[src/rtl/fetch_sequencer_pkg.sv]
// Shared constants for the fetch sequencer: T-state ring indices, the HALT mode
// encoding and the default halt opcode.
package fetch_sequencer_pkg;
  localparam int T1_IDX = 0;
  localparam int T2_IDX = 1;
  localparam int T3_IDX = 2;
  localparam int T4_IDX = 3;

  localparam logic [3:0] HLT_OPCODE_DEFAULT = 4'hF;

  typedef enum logic {
    ST_RUN  = 1'b0,
    ST_HALT = 1'b1
  } mode_e;
endpackage

[src/rtl/fetch_sequencer_t_state_ring.sv]
// One-hot T-state ring: resets to T1, rotates on advance, freezes while hold is high.
module t_state_ring #(
  parameter int NUM_T = 6
) (
  input  logic             clk,
  input  logic             rst,
  input  logic             advance,
  input  logic             hold,
  output logic [NUM_T-1:0] ring
);
  always_ff @(posedge clk) begin
    if (rst)
      ring <= NUM_T'(1);
    else if (advance && !hold)
      ring <= {ring[NUM_T-2:0], ring[NUM_T-1]};
  end
endmodule

[src/rtl/fetch_sequencer.sv]
// Instruction fetch sequencer: T1 loads MAR, T2 bumps PC, T3 loads IR, T4.. execute.
// HALT on HLT_OPCODE exists only when FETCH_SEQUENCER_HLT_DETECT_EN is defined.
module fetch_sequencer
  import fetch_sequencer_pkg::*;
#(
  parameter int         NUM_T      = 6,
  parameter logic [3:0] HLT_OPCODE = HLT_OPCODE_DEFAULT
) (
  input  logic             clk,
  input  logic             rst,
  input  logic             run,
  input  logic [3:0]       pc_count,
  input  logic [7:0]       mem_data,
  output logic             pc_enable,
  output logic [3:0]       mar_addr,
  output logic [7:0]       ir,
  output logic [3:0]       opcode,
  output logic [3:0]       operand,
  output logic [NUM_T-1:0] t_state,
  output logic             instr_valid,
  output logic             halted
);
`ifdef FETCH_SEQUENCER_HLT_DETECT_EN
  localparam bit HLT_EN = 1'b1;
`else
  localparam bit HLT_EN = 1'b0;
`endif

  logic [NUM_T-1:0] ring;
  mode_e            mode;
  logic             advance;
  logic             hold;
  logic             hlt_hit;

  // Only the T1 wait is gated by run; every other T-state always advances.
  assign advance = run || !ring[T1_IDX];
  assign hlt_hit = HLT_EN && (mode == ST_RUN) && ring[T4_IDX] && (ir[7:4] == HLT_OPCODE);
  assign hold    = (mode == ST_HALT) || hlt_hit;

  t_state_ring #(.NUM_T(NUM_T)) u_ring (
    .clk     (clk),
    .rst     (rst),
    .advance (advance),
    .hold    (hold),
    .ring    (ring)
  );

  always_ff @(posedge clk) begin
    if (rst) begin
      mode        <= ST_RUN;
      mar_addr    <= 4'h0;
      ir          <= 8'h00;
      pc_enable   <= 1'b0;
      instr_valid <= 1'b0;
    end else begin
      pc_enable   <= 1'b0;
      instr_valid <= 1'b0;
      if (!hold) begin
        // Strobes are registered on entry, so they line up with T2 and T4.
        if (ring[T1_IDX] && run) begin
          mar_addr  <= pc_count;
          pc_enable <= 1'b1;
        end
        if (ring[T3_IDX]) begin
          ir          <= mem_data;
          instr_valid <= 1'b1;
        end
      end
      if (hlt_hit)
        mode <= ST_HALT;
    end
  end

  assign opcode  = ir[7:4];
  assign operand = ir[3:0];
  assign t_state = (mode == ST_HALT) ? '0 : ring;

`ifdef FETCH_SEQUENCER_HLT_DETECT_EN
  assign halted = (mode == ST_HALT);
`else
  assign halted = 1'b0;
`endif
endmodule

[config.mk]
export PLATFORM = asap7
export DESIGN_NAME = fetch_sequencer
export DESIGN_NICKNAME = d
export VERILOG_FILES = /design/src/rtl/fetch_sequencer_pkg.sv /design/src/rtl/fetch_sequencer_t_state_ring.sv /design/src/rtl/fetch_sequencer.sv
export SDC_FILE = /design/constraint.sdc
export NUM_CORES = 1
export LEC_CHECK = 0
export BUFFER_PORTS_ARGS = -buffer_cell BUFx2_ASAP7_75t_R
export CORE_ASPECT_RATIO = 1.1
export CORE_MARGIN = 1
export CORE_UTILIZATION = 46
export CORNER = TC
export CTS_CLUSTER_DIAMETER = 50
export DETAILED_ROUTE_END_ITERATION = 10
export PLACE_DENSITY = 0.79
export SLEW_MARGIN = 15
export SYNTH_ARGS = -nofsm -noshare
export SYNTH_HDL_FRONTEND = slang
export SYNTH_SLANG_ARGS = --single-unit
[constraint.sdc]
# times in ps, capacitances in fF
create_clock -name clk -period 200 [get_ports clk]
set_input_delay 40 -clock clk [delete_from_list [all_inputs] [get_ports clk]]
set_output_delay 40 -clock clk [all_outputs]
set_load 2 [all_outputs]
## After elaboration in Yosys (flattened, before gate mapping)

Cells that the tools add are included.

| operators by class | value |
|---|---|
| muxes and demuxes | 2 |
| reductions and logical operators | 3 |

Operators with widths:

| cell | count |
|---|---|
| $mux W1 | 2 |
| $logic_and A1 B1 Y1 | 1 |
| $logic_not A1 Y1 | 1 |
| $logic_or A1 B1 Y1 | 1 |

| storage, ports and cells | value |
|---|---|
| input bits | 15 |
| output and inout port bits | 29 |
| word-level logic and storage cells | 10 |
| bits in registers | 20 |

## Logic depth before layout (Yosys ltp)

Gate-level depths: netlist of the first run.

| depth | value |
|---|---|
| word-level depth | 2 |
| mapped depth | 3 |
| mapped depth without buffers | 3 |

## Modules after synthesis

A second synthesis of the first run with hierarchy kept.

| unflattened totals | value |
|---|---|
| cell total of the unflattened synthesis | 113 |
| area total of the unflattened synthesis | 13.589 sq um |

Modules (own cells, without submodules):

| module | seq. area each (sq um) | area each (sq um) | instances | cells each |
|---|---|---|---|---|
| fetch_sequencer | 4.082 | 9.798 | 1 | 83 |
| t_state_ring | 1.750 | 3.791 | 1 | 30 |

## Least setup slack after synthesis of the first run

Ideal clock, no wire load.

| path | value |
|---|---|
| path kind | flip-flop to flip-flop |
| start | register u_ring.ring[0] |
| end | register u_ring.ring[2] |
| stages on the path, launching flop included | 4 |
| data required time | 179.8 ps |
| period minus slack after synthesis | 178.9 ps |
| buffers on the path | 0 |
| library setup time | 20.2 ps |
| data arrival time | 158.7 ps |
| setup slack | 21.1 ps |
| cell sequence | DFFHQNx1 NOR2x2 NAND2x1 OA211x2 |

| between the ends | value |
|---|---|
| cells in the longest elaborated chain, start to end | 2 |

Ends and longest elaborated chain:

| item | line | source |
|---|---|---|
| start, declared | fetch_sequencer_t_state_ring.sv:9 | `output logic [NUM_T-1:0] ring` |
| start signal, assigned | fetch_sequencer_t_state_ring.sv:15 | `ring <= {ring[NUM_T-2:0], ring[NUM_T-1]};` |
| $logic_not A1 Y1 | fetch_sequencer.sv:36 | `assign advance = run \|\| !ring[T1_IDX];` |
| $logic_or A1 B1 Y1 | fetch_sequencer.sv:36 |  |

No other way between the ends.
A chain may end at the register's enable or synchronous reset.

## Worst setup path in the final report of the first run

| path | value |
|---|---|
| start | register u_ring.ring[0] |
| end | output port t_state[0] |

RTL lines:

| item | line | source |
|---|---|---|
| end, declared | fetch_sequencer.sv:19 | `output logic [NUM_T-1:0] t_state,` |

No word-level cell between the ends.

==> results.cfg, run 1 <==
[critical_path]
cp.required_ps = 160
ff2ff_setup_slack_ps = 31
cp_data_arrival_time_ps = 156
ff2ff_path_depth = 4
r2r-end = mar_addr[1]
crit_path_end_kind = output port
cp-start-kind = flop
critPathKind = reg2out
critical_path_peak_fanout = 2
r2r_start = u_ring.ring[0]
path_cells = BUFx3, INVx4, BUFx2
cpMaxStageDelayCell = DFFHQNx1
max_stage_delay_ps = 58

[floorplan]
ios = 44
start_util_pct = 48.0
rows = 19
die_w_um = 6.84
die_height_um = 7.32
die_area_um2 = 50.1
core-area_um2 = 24.7

[pwr]
power_density_nw_per_um2 = 15500
seqPwrFrac_pct = 54.4
combPwrFrac_pct = 25.8
p_int_mw = 0.178
p_clk_share_pct = 19.8
vdd_drop_max_mv = 5.86
sw_frac_of_total_pct = 27.5
p_leak_nw = 14.3
switching_power_mw = 0.0677

[clock_tree]
cts_buffers = 3
clock_latency_ps = 44
cts_tree = built
cts.sinks = 20
cts-root-buf = BUFx2
cts_buffer_depth = 2
clk_pin_slew_worst_paths_ps = 31
htree_levels = 1

[timing]
setup_tns_ps = 0
finalHoldViolCount = 0
relSlewSlack_pct = 86.3
finalClockSkew_ps = 3.26
setup_viol = 0
holdWs_ps = 8.03
fmax_ghz = 5.10
rsz0062_at_grt = false
slew_violations = 0
worstMarginPinSlew_ps = 44.0
fin_crit_ps = 196
period_share_pct = 98.0

[synth]
netlist_instances = 94
syn_avg_cell_area_um2 = 0.126
post_synth_num_cell_types = 16
ys_seq_elements = 20
syn_nets = 109
async_reset_ff_share_pct = 0
yosysSeqAreaShare_pct = 49.3
syn_area_um2 = 11.8
synth_ff_type = DFFHQNx1
yosys.area.top_type = DFFHQNx1
synth_common_cells = DFFHQNx1, INVx1, OA211x2
synth.most_common_cell = DFFHQNx1
synthTopCellsByArea = DFFHQNx1, OA211x2, INVx1
yosysWarnings = 1
yosys.area.top_type_share_pct = 49.3

[global_routing]
grt-ovfl-total = 0
grt_pass1_vias = 910
grt_pass1_wl_um = 355
grt_max_degree = 17
grt_use_total_pct = 5.68

[final_layout]
utilization_pct = 64.3
nFillCells = 160
syn_to_final_growth_pct = 34.0
final_cells = 172
finalNetCount = 151
stdcell_area_um2 = 15.9
seqCellArea_um2 = 5.83
antenna_cells = 0
layout-drive-gt1-share_pct = 62.7
multi_input_area_um2 = 4.02

[placed_design]
gp_routability_congestion = 0.495
dp.cells = 165
numPortBuffers = 42
dpl.hpwl_um = 179
dpl-instance-area_um2 = 15.3

[drt]
wl_um = 219
drtIter0Drc = 5
viasPerCell = 5.25
drt_first_pass_iters = 2
route.detailed.drc = 0
vias = 903
wire_per_inst_um = 1.27
postRouteAntennaNets = 0

[min_path]
min_path_type = in2reg
min_to = instr_valid
hp-start = rst
holdPathStages = 2

[status]
status = completed

[job]
cap_violations = 0
## routing by layer
layer | global-route usage [%] | wire length [um]
M7 | 0 | 0
M6 | 0 | 0
M5 | 4.17 | 26
M4 | 3.01 | 24
M3 | 10.5 | 100
M2 | 10.6 | 67
## registers in the layout, summed over array words and instances (netlist names)
name         count
ir               8
pc_enable        1
mar_addr         4
u_ring.ring      6
instr_valid      1
## layout by cell type (no fill, tap or decap)
| cell | Yosys | routed |
|---|---|---|
| BUFx3 | 1 | 6 |
| INVx2 | 3 | 3 |
| OR3x1 | 5 | 5 |
| NAND2x1 | 4 | 4 |
| OR2x2 | 7 | 7 |
| INVx4 | 1 | 1 |
| DFFHQNx1 | 20 | 20 |
| OA21x2 | 2 | 2 |
| AND2x2 | 4 | 4 |
| OA211x2 | 15 | 15 |
| NOR2x1 | 2 | 2 |
| INVx1 | 18 | 18 |
| TIELOx1 | 1 | 1 |
| NOR2x2 | 1 | 1 |
| BUFx2 | 9 | 45 |
## logic make-up after synthesis
family                 Yosys count  synth area share (%)
buffers and inverters           33                  16.4
AND/OR/NAND/NOR                 23                  17.5
AO/OA/AOI/OAI                   17                  16.5
flip-flops                      20                  49.3
other                            1                 0.369
## worst max-delay path by stage
| stage | from | endpoint | cells past startpoint |
|---|---|---|---|
| 6_report | u_ring.ring[0] | t_state[0] | 3 |
| 5_1_grt | u_ring.ring[0] | t_state[0] | 3 |
| 4_1_cts | u_ring.ring[2] | t_state[2] | 2 |
| 3_5_place_dp | u_ring.ring[0] | mar_addr[0] | 4 |
| 3_3_place_gp | u_ring.ring[0] | mar_addr[3] | 4 |
| 2_1_floorplan | u_ring.ring[0] | u_ring.ring[2] | 3 |
## per-stage QoR
step | total power, mW | worst slack (ps)
after floorplan | 0.181 | 21.1
after global placement | 0.199 | 35.1
after detailed placement | 0.200 | 32.5
after CTS | 0.246 | 0.237
after global routing | 0.253 | 0.290
final | 0.246 | 4.07
## power groups by stage
| stage | Sequential, mW | Combinational [mW] | Clock [mW] |
|---|---|---|---|
| floorplan | 0.140 | 0.0412 | 0 |
| global placement | 0.139 | 0.0603 | 0 |
| detailed placement | 0.139 | 0.0608 | 0 |
| CTS | 0.134 | 0.0629 | 0.0492 |
| global route | 0.134 | 0.0669 | 0.0516 |
| finish | 0.134 | 0.0636 | 0.0487 |
## worst max-delay path: cells and delay by family (launching register included)
family | cells | cell delay [ps]
flops | 1 | 58
buf+inv | 3 | 52
## area by class of cell
cell class              count  area share [%]
well taps                  38            6.99
repair buffers             48            22.6
multi-input cells          40            25.4
inverters                  22            6.62
flip-flops and latches     20            36.8
tie cells                   1           0.276
clock buffers               3            1.38
## timing repair
item	in CTS	in global routing
hold buffers	0	0
endpoints found under the setup margin	1	1
gates resized for setup	0	0
setup buffers	2	2
No activity file was read; power rests on OpenSTA's default activity.
==> run 2: changes to the inputs <==
--- a/config.mk
+++ b/config.mk
@@ -8,12 +8,15 @@
 export BUFFER_PORTS_ARGS = -buffer_cell BUFx2_ASAP7_75t_R
 export CORE_ASPECT_RATIO = 1.1
 export CORE_MARGIN = 1
-export CORE_UTILIZATION = 46
+export CORE_UTILIZATION = 48
 export CORNER = TC
 export CTS_CLUSTER_DIAMETER = 50
 export DETAILED_ROUTE_END_ITERATION = 10
 export PLACE_DENSITY = 0.79
+export SKIP_LAST_GASP = 1
 export SLEW_MARGIN = 15
 export SYNTH_ARGS = -nofsm -noshare
 export SYNTH_HDL_FRONTEND = slang
+export SYNTH_HIERARCHICAL = 1
+export SYNTH_MINIMUM_KEEP_SIZE = 0
 export SYNTH_SLANG_ARGS = --single-unit
==> run 2 against run 1 <==
Net effect: highest routed layer unchanged; largest power group unchanged; worst setup slack worse by 0.86 ps; sequential power hardly changed; final cell count is 13% higher; critical endpoint is now t_state[2]; clock-buffer cell count increased by 1; wire length rose by 9.1%; global-route usage shrank 0.12 points; non-clock buffer count fell by 1; combinational power shrank 7.5%.
==> results.cfg, run 2 <==
[drt]
vias = 984
viasPerCell = 5.07
wl_m4_um = 29
wl_m2_um = 85
drt_first_pass_iters = 2
drtIter0Drc = 30
route.detailed.drc = 0
postRouteAntennaNets = 0
dr_wl_m3_um = 105
wl_um = 239
wire_per_inst_um = 1.23

[synth]
async_reset_ff_share_pct = 0
synth_ff_type = DFFHQNx1
syn_area_um2 = 13.6
yosysSeqAreaShare_pct = 42.9
syn_avg_cell_area_um2 = 0.120
synthSimpleGateAreaFrac_pct = 16.5
synth_comb_area_leader = compound AO/OA/AOI/OAI gates
synthAdderAreaFrac_pct = 0
synth_common_cells = DFFHQNx1, INVx1, OA21x2
yosys.area.top_type = DFFHQNx1
post_synth_num_cell_types = 21
synth_compound_area_share_pct = 21.4
synth_xor_area_share_pct = 0
synth.most_common_cell = DFFHQNx1
synthTopCellsByArea = DFFHQNx1, OA21x2, INVx1
yosys.area.top_type_share_pct = 42.9
yosysWarnings = 33
netlist_instances = 113
ys_seq_elements = 20

[clock_tree]
holdBufCountCts = 0
clk_pin_slew_worst_paths_ps = 34
cts.sinks = 20
cts_buffer_depth = 2
cts_tree = built
htree_levels = 1
cts_buffers = 3
clock_latency_ps = 46
cts-root-buf = BUFx2

[global_routing]
grt_max_degree = 15
grt-ovfl-total = 0
grt_pass1_wl_um = 392
grt_pass1_vias = 982
grt_use_total_pct = 5.56

[critical_path]
cp-startpoint = u_ring/ring[2]
r2r_start = u_ring/ring[0]
critical_path_peak_fanout = 5
crit_path_end_kind = output port
cp_data_arrival_time_ps = 157
cp-start-kind = flop
critPathKind = reg2out
cp.required_ps = 160

[final_layout]
largest_reg_flops = 8
top_register = ir
seqCellArea_um2 = 5.83
finalNetCount = 170
final_common_cell = BUFx2
nFillCells = 154
multi_input_area_um2 = 5.15
final_cell_mix = BUFx2, DFFHQNx1, INVx1
antenna_cells = 0
reg_top3 = ir: 8 flops, u_ring/ring: 6 flops, mar_addr: 4 flops
layout-drive-gt1-share_pct = 57.8
syn_to_final_growth_pct = 29.0

[pwr]
total_power_mw = 0.252
p_leak_nw = 16.7
power_density_nw_per_um2 = 14400
vdd_drop_max_mv = 7.23

[floorplan]
core-area_um2 = 27.1
ios = 44
rows = 20
die_area_um2 = 53.6
start_util_pct = 50.1
die_w_um = 7.07
die_height_um = 7.58

[timing]
worstMarginPinSlew_ps = 69.2
setup_viol = 0
rsz0062_at_grt = true
finalHoldViolCount = 0
fmax_ghz = 5.08
period_share_pct = 98.4
slew_violations = 0
fin_crit_ps = 197
finalClockSkew_ps = 3.30
relSlewSlack_pct = 78.4
holdWs_ps = 14.3

[placed_design]
dpl.hpwl_um = 184
gp_routability_congestion = 0.469
numPortBuffers = 42

[min_path]
min_path_type = in2reg
hp-start = rst

[job]
cap_violations = 0

[status]
status = completed
run 2: final timing paths:
check / end / depth (start not counted) / slack, ps
max: t_state[2] / 2 / 3
min: u_ring/ring[0] / 2 / 14
max reg2reg: u_ring/ring[3] / 4 / 16
min reg2reg: mar_addr[1] / 2 / 71
run 2: worst max-delay path: stages, from the launching register on:
cell	delay, ps
DFFHQNx1	72
INVx4	17
BUFx3	21
run 2: final cells by class:
type | count | share of cell area [%]
Clock buffer | 4 | 1.91
Inverter | 25 | 7.24
Multi-Input combinational cell | 53 | 29.4
Sequential cell | 20 | 33.3
Tap cell | 40 | 6.66
Tie cell | 3 | 0.749
Timing Repair Buffer | 47 | 20.1
Timing Repair inverter | 2 | 0.666
run 2: through the flow:
step                cell area, um2  setup TNS (ps)  utilization (%)  std cells  setup slack, ps
floorplan                     13.7               0                -        115             2.62
global placement              16.8               0             61.8        185             21.5
detailed placement            16.8               0             61.8        185             18.7
CTS                           17.3           -6.70             63.9        191            -6.70
global route                  17.5           -2.75             64.6        194            -2.75
finish                        17.5               0             64.6        194             3.21
run 2: power by group:
| group | total [mW] | leakage [nW] | switching (mW) | internal, mW |
|---|---|---|---|---|
| Sequential | 0.132 | 4.47 | 0.00486 | 0.127 |
| Clock | 0.0606 | 0.341 | 0.0360 | 0.0246 |
| Combinational | 0.0588 | 11.9 | 0.0291 | 0.0296 |
run 2: timing repair:
action                     CTS  global route
gates cloned                 1             1
setup buffers                1             3
hold endpoints to repair     0             0
gates resized for setup      4             2
setup endpoints to repair    2             2
run 2: kinds of logic (layout without fill, tap and decap cells):
logic type / after synthesis / count (layout)
flops: 20 / 20
other cells: 1 / 3
buf+inv: 39 / 78
compound gates: 28 / 28
simple gates: 25 / 25
run 2: routing by layer:
layer  up-vias  part of all wire [%]  GRT usage [%]
M1         416                     -              -
M2         483                    36           11.2
M3          61                    44           10.0
M4          24                    12           2.96
M5           0                   7.9           3.44
M6           0                     0              0
M7           -                     0              0
